===== config.mk =====
export PLATFORM = ihp-sg13g2
export DESIGN_NAME = wb_scoreboard
export DESIGN_NICKNAME = d
export VERILOG_FILES = /design/src/rtl/wb_scoreboard.sv
export SDC_FILE = /design/constraint.sdc
export NUM_CORES = 1
export LEC_CHECK = 0
export BUFFER_PORTS_ARGS = -buffer_cell sg13g2_buf_2
export CORE_MARGIN = 22
export CORE_UTILIZATION = 62
export DETAILED_ROUTE_END_ITERATION = 6
export HOLD_SLACK_MARGIN = 0.15
export PLACE_DENSITY = 0.81
export SYNTH_ARGS = -nofsm -noshare
export SYNTH_HDL_FRONTEND = slang
export SYNTH_SLANG_ARGS = --single-unit

===== constraint.sdc =====
create_clock -name clk -period 2.6 [get_ports clk]
set_input_delay 0.52 -clock clk [delete_from_list [all_inputs] [get_ports clk]]
set_output_delay 0.52 -clock clk [all_outputs]
set_load 0.005 [all_outputs]

===== src/rtl/wb_scoreboard.sv =====
// Register write-back scoreboard: per-register pending-write counters with RAW/WAW-max issue stall.
// Optional macro WB_SCOREBOARD_BYPASS_EN frees a source register in its final write-back cycle.
module wb_scoreboard #(
  parameter int NREG  = 32,
  parameter int AW    = 5,
  parameter int CNT_W = 2
) (
  input  logic            clk,
  input  logic            rst_n,
  input  logic            issue_valid,
  input  logic [AW-1:0]   issue_rs,
  input  logic [AW-1:0]   issue_rt,
  input  logic            issue_use_rt,
  input  logic            issue_we,
  input  logic [AW-1:0]   issue_nd,
  output logic            issue_ready,
  output logic            stall,
  input  logic            wb_valid,
  input  logic [AW-1:0]   wb_nd,
  output logic [NREG-1:0] busy_vec,
  output logic            overflow_err,
  output logic            underflow_err
);

  localparam logic [CNT_W-1:0] CMAX = '1;
  localparam logic [CNT_W-1:0] CONE = CNT_W'(1);

  logic [CNT_W-1:0] w_cnt [NREG];
  logic             w_rs_byp;
  logic             w_rt_byp;
  logic             w_rs_busy;
  logic             w_rt_busy;
  logic             w_nd_full;
  logic             w_haz;
  logic             w_accept;
  logic             w_inc_any;
  logic             w_dec_any;
  logic             w_same_reg;
  logic             r_ovf;
  logic             r_unf;

`ifdef WB_SCOREBOARD_BYPASS_EN
  // Last outstanding write landing this cycle is visible through the register-file bypass.
  assign w_rs_byp = wb_valid && (wb_nd == issue_rs) && (w_cnt[issue_rs] == CONE);
  assign w_rt_byp = wb_valid && (wb_nd == issue_rt) && (w_cnt[issue_rt] == CONE);
`else
  assign w_rs_byp = 1'b0;
  assign w_rt_byp = 1'b0;
`endif

  assign w_rs_busy = (w_cnt[issue_rs] != '0) && !w_rs_byp;
  assign w_rt_busy = (w_cnt[issue_rt] != '0) && !w_rt_byp;
  assign w_nd_full = issue_we && (issue_nd != '0) && (w_cnt[issue_nd] == CMAX);
  assign w_haz     = issue_valid && (w_rs_busy || (issue_use_rt && w_rt_busy) || w_nd_full);

  assign stall       = w_haz;
  assign issue_ready = !w_haz;
  assign w_accept    = issue_valid && issue_ready;

  assign w_inc_any  = w_accept && issue_we && (issue_nd != '0);
  assign w_dec_any  = wb_valid && (wb_nd != '0);
  assign w_same_reg = w_inc_any && w_dec_any && (issue_nd == wb_nd);

  for (genvar gi = 0; gi < NREG; gi++) begin : g_reg
    if (gi == 0) begin : g_zero
      assign w_cnt[gi] = '0;
    end else begin : g_cnt
      logic r_cnt_q;
      logic [CNT_W-1:0] r_cnt;
      logic w_inc;
      logic w_dec;
      assign w_inc = w_inc_any && (issue_nd == AW'(gi));
      assign w_dec = w_dec_any && (wb_nd == AW'(gi));
      // Coincident issue and write-back to the same register cancel out.
      always_ff @(posedge clk or negedge rst_n) begin
        if (!rst_n) begin
          r_cnt <= '0;
        end else if (w_inc && !w_dec) begin
          if (r_cnt != CMAX) r_cnt <= r_cnt + CONE;
        end else if (w_dec && !w_inc) begin
          if (r_cnt != '0) r_cnt <= r_cnt - CONE;
        end
      end
      assign r_cnt_q   = 1'b0;
      assign w_cnt[gi] = r_cnt;
    end
    assign busy_vec[gi] = (w_cnt[gi] != '0);
  end

  always_ff @(posedge clk or negedge rst_n) begin
    if (!rst_n) begin
      r_ovf <= 1'b0;
      r_unf <= 1'b0;
    end else begin
      if (w_inc_any && !w_same_reg && (w_cnt[issue_nd] == CMAX)) r_ovf <= 1'b1;
      if (w_dec_any && !w_same_reg && (w_cnt[wb_nd] == '0))      r_unf <= 1'b1;
    end
  end

  assign overflow_err  = r_ovf;
  assign underflow_err = r_unf;

endmodule


======== After elaboration in Yosys (flattened, before gate mapping) ========
Cells that the tools add are included.
word-level totals
  input bits .............................. 26
  register bits ........................... 64
  output and inout bits ................... 36
  word-level logic and storage cells ...... 698
operators by class
  reductions and logical operators ........ 333
  add/subtract/negate cells ............... 62
  equality and inequality tests ........... 126
  magnitude comparators ................... 4
  bitwise gates (word level) .............. 4
  multiplexer cells ....................... 136
operators by type and width
  kind                 count
  $mux 2               132
  $reduce_bool 2->1    95
  $eq 5x5->1 const B   32
  $logic_and 1x1->1    138
  $reduce_and 3->1     31
  $eq 5x4->1 const B   16
  $logic_not 1->1      64
  $add 2x1->2 const B  31
  $ne 2x1->1 const B   31
  $ne 2x2->1 const B   31
  $sub 2x1->2 const B  31
  $bmux 2 s5           4
  $eq 5x3->1 const B   8
  $ge 6x6->1 const B   4
  $not 5->6            4
  $eq 5x2->1 const B   4
  $eq 5x1->1 const B   2
  $reduce_bool 5->1    2
  $eq 5x5->1           1
  $eq 2x2->1 const B   1
  $logic_not 2->1      1
  $logic_or 1x1->1     2

======== Logic depth before layout (Yosys ltp) ========
  word-level depth ........................ 18
  mapped depth ............................ 14
  depth with buffers taken out ............ 10

======== Worst setup path before layout ========
No wires, ideal clock.
  path type ............................... input-to-output
  start point ............................. input issue_nd[0]
  end point ............................... output issue_ready
  arrival ................................. 1.719 ns
  slack ................................... 0.361 ns
  cell stages on the path ................. 10
  buffers on the path ..................... 4
  data required time ...................... 2.080 ns
  path through ............................ buf_4 > buf_2 > mux4_1 > mux4_1 > o21ai_1 > nand4_1 > buf_4 > buf_4 > and2_1 > inv_1
between the ends
  cells in the longest elaborated chain, start to end .. 9
  elaborated cells on any way between the ends .. 11
  those cells by class .................... eq/ne (1); mux (3); bitwise (1); reduce/logical (6)
RTL lines
  element                                     RTL line  RTL
  start, declared                             15        input logic [AW-1:0] issue_nd,
  $not 5->6 (not written as such)             53        assign w_nd_full = issue_we && (issue_nd != '0) && (w_cnt[issue_nd] == CMAX);
  $bmux 2 s5                                  53
  $mux 2 (not written as such) (2 in series)  53
  $eq 2x2->1                                  53
  $logic_and 1x1->1 *                         53
  $logic_or 1x1->1 *                          54        assign w_haz = issue_valid && (w_rs_busy || (issue_use_rt && w_rt_busy) || w_nd_full);
  $logic_and 1x1->1 *                         54
  via stall                                   17        output logic stall,
  $logic_not 1->1 *                           57        assign issue_ready = !w_haz;
  end, declared                               16        output logic issue_ready,
The timed path passes the listed nets; every way through them passes the cells marked *. The select of a mux whose other input is x is not followed.

======== Worst setup path after layout ========
  start point ............................. input issue_nd[1]
  end point ............................... output issue_ready
between the ends
  cells in the longest elaborated chain, start to end .. 9
  elaborated cells on any way between the ends .. 11
  those cells by class .................... eq/ne (1); mux (3); bitwise (1); reduce/logical (6)
RTL lines
  element                                     RTL line
  $not 5->6 (not written as such)             53
  $bmux 2 s5                                  53
  $mux 2 (not written as such) (2 in series)  53
  $eq 2x2->1                                  53
  $logic_and 1x1->1 *                         53
  $logic_or 1x1->1 *                          54
  $logic_and 1x1->1 *                         54
  $logic_not 1->1 *                           57
Every way passes the cells marked *; elsewhere a longest branch is shown, timed or not. The select of a mux whose other input is x is not followed.

==> flow_metrics.tcl <==
set metrics [dict create \
    wl_per_cell_um 31.8 \
    yosysTopAreaCellShare_pct 29.2 \
    r2r_setup_slack_ns 0.37 \
    r2r_end "g_reg[6].g_cnt.r_cnt[0]" \
    yosysWarnings 1 \
    path_depth 13 \
    startpoint_type "input port" \
    regArea_mm2 0.00309 \
    drv_fanout 1 \
    r2r_cells 12 \
    io_buffers 59 \
    metal2_usage_pct 26.8 \
    finalMaxSlewViolations 0 \
    yosysSeqAreaShare_pct 29.2 \
    cpPeakStageDelay_ns 0.21 \
    power.density_mw_per_mm2 279 \
    min_from "underflow_err" \
    gp_congestion 0.580 \
    drc 0 \
    crit_fanout 8 \
    status "finished with violations" \
    synthCells 778 \
    dp_hpwl_mm 21.2 \
    cts_root_buf "buf_4" \
    synthFlopType "dfrbpq_1" \
    multi_input_area_mm2 0.00644 \
    grt.overflow.total 0 \
    wirelength_mm 26.3 \
    critPathKind "in -> out" \
    core_mm2 0.0167 \
    start_util_pct 63.3 \
    cp_cell_sequence "buf_2 > buf_1 > buf_1 > nand2_1 > nand3_1 > nand4_1 > o21ai_1 > o21ai_1 > nand4_1 > buf_4 > and2_1 > inv_1 > buf_2" \
    crit_family "buffers and inverters" \
    antenna_cells 0 \
    path_clk_slew_ns 0.03 \
    h-tree-depth 4 \
    grt_use_metal3_pct 19.2 \
    drive_gt1_share_pct 11.6 \
    p_clk_share_pct 24.1 \
    pwr-share-seq_pct 52.3 \
    cp.required_ns 2.08 \
    cp_slowest_cell "buf_1" \
    syn2layout_area_growth_pct 5.35 \
    setup_tns_ns 0 \
    fin_total_pwr_mw 3.11 \
    yosysUniqueCellTypes 37 \
    dr_total_vias 6102 \
    yosysTopAreaCell "dfrbpq_1" \
    viasPerCell 7.38 \
    fmax_mhz 404 \
    core.rowCount 34 \
    violations "fanout limit" \
    switchingPower_uw 835 \
    arrival_ns 1.95 \
    p_leak_nw 402 \
    antenna_found_initial 0 \
    p_sw_share_pct 26.9 \
    fin_crit_sh_pct 95.2 \
    p_comb_share_pct 23.6 \
    holdBufCountCts 0 \
    synth_area_per_cell_um2 13.6 \
    clk_latency_ns 0.33 \
    cp_num_buf_inv 6 \
    fin_ws_ns 0.125 \
    clockBufferDepth 2 \
    min_path_type "reg -> reg" \
    nWellTaps 0 \
    postCtsSetupRepairBufs 0 \
    cts_made_buffers 17 \
    dieWidth_um 175 \
    post-route-min-period_ns 2.47 \
    ant_nets 0 \
    crit_path_end_kind "primary output" \
    cts_num_sinks 63 \
    cts_tree "done" \
    grt_busiest_layer "Metal2" \
    die_y_um 175 \
    grt_setup_unrepaired "no" \
    metal4_usage_pct 1.08 \
    crit_end "issue_ready" \
    fillers 867 \
    synth-seq-cells 63 \
    netlist_area_mm2 0.0106 \
    track_usage_pct 11.5 \
    dieArea_mm2 0.0305 \
    p_int_mw 2.27 \
    grt_pass1_wl_mm 40.2 \
    crit_start "issue_nd[1]" \
    vdd_drop_max_mv 8.43 \
    yosys-top-cells-area "dfrbpq_1, mux4_1, a21oi_1, o21ai_1, nor2_1" \
    clock_skew_ns 0.00884 \
    ios 62 \
    final_hold_viol_count 0 \
    max_slew_margin_pct 77.8 \
    drv_cap 0 \
    drtPass1Iterations 5 \
    r2r-start "g_reg[9].g_cnt.r_cnt[1]" \
    finalNetCount 854 \
    dp_slack_ns 0.0345 \
    cts-resized-gates 0 \
    drtIter0Drc 537 \
    worst_pin_slew_ns 0.557 \
    setup_viol 0 \
    grt_pass1_vias 5782 \
    grt_max_degree 17 \
]
-- power by group through the flow --
stage | sequential (mW) | clock, mW | combinational [mW]
2_1_floorplan | 1.57 | 0 | 0.551
3_3_place_gp | 1.62 | 0 | 0.691
3_5_place_dp | 1.63 | 0 | 0.714
4_1_cts | 1.62 | 0.754 | 0.719
5_1_grt | 1.64 | 0.801 | 0.787
6_report | 1.63 | 0.750 | 0.734
-- flip-flops by register name, indices dropped and copies added, names as in the netlist --
name,flops
g.g_cnt.r_cnt,62
underflow_err,1
-- cell families (layout without fill, tap and decap cells) --
group,Yosys count,count (layout),synth area share [%]
AO/OA/AOI/OAI,177,177,16.5
XOR/XNOR,18,18,2.47
buffers and inverters,131,179,9.87
flip-flops,63,63,29.2
multiplexers,38,38,11.4
other,1,2,0.0686
AND/OR/NAND/NOR,350,350,30.4
-- metal layers --
metal,part of all wire (%),up-vias,wire (um)
Metal1,-,2868,-
Metal2,43,2767,11300
Metal3,47,443,12300
Metal4,9.6,24,2520
Metal5,0.70,-,185
-- layout by cell type, fill, tap and decap left out, types with 20 or more instances in the layout --
master,Yosys,routed
nand2_1,62,62
a21oi_1,81,81
o21ai_1,53,53
dfrbpq_1,63,63
buf_2,22,62
nand2b_1,28,28
inv_1,50,51
a22oi_1,20,20
and2_1,23,23
buf_1,45,46
or2_1,36,36
mux4_1,26,26
nand3_1,27,27
nor2b_1,21,21
nor3_1,29,29
nor2_1,63,63
-- worst min-delay path by stage --
stage	slack (ns)	depth (start not counted)	endpoint
2_1_floorplan	0.27	2	underflow_err
3_3_place_gp	0.27	2	underflow_err
3_5_place_dp	0.28	2	underflow_err
4_1_cts	0.29	2	underflow_err
5_1_grt	0.31	2	underflow_err
6_report	0.29	2	underflow_err
-- tightest hold or removal path: stages, from the launching register on --
cell and delay (ns):
dfrbpq_1 0.18, inv_1 0.03, o21ai_1 0.04
-- synth_stat cells (8+ instances only) --
master,number
or2_1,36
inv_1,50
nand2b_1,28
buf_2,22
a221oi_1,13
a21oi_1,81
a21o_1,9
mux2_1,12
nand3b_1,13
mux4_1,26
buf_1,45
and2_1,23
dfrbpq_1,63
nand3_1,27
nor3_1,29
nor2b_1,21
nand4_1,8
xnor2_1,16
nor4_2,9
nor2_1,63
a22oi_1,20
o21ai_1,53
nand2_1,62
buf_4,10
nor4_1,16
-- metrics by stage --
step / std cells / hold slack (ns) / area (um2) / util (%)
5_1_grt: 827 / 0.311 / 11100 / 66.6
6_report: 827 / 0.293 / 11100 / 66.6
3_5_place_dp: 809 / 0.284 / 10700 / 64.3
4_1_cts: 827 / 0.293 / 11100 / 66.6
3_3_place_gp: 809 / 0.275 / 10700 / 64.3
2_1_floorplan: 779 / 0.267 / 10600 / -
-- final cells by class --
class	instances	share of cell area, %
tie cells	2	0.130
clock inverters	1	0.0489
multi-input cells	583	57.8
inverters	51	2.51
clock buffers	17	3.52
repair buffers	110	8.30
flip-flops and latches	63	27.7
Power figures use the tool's default switching activity.
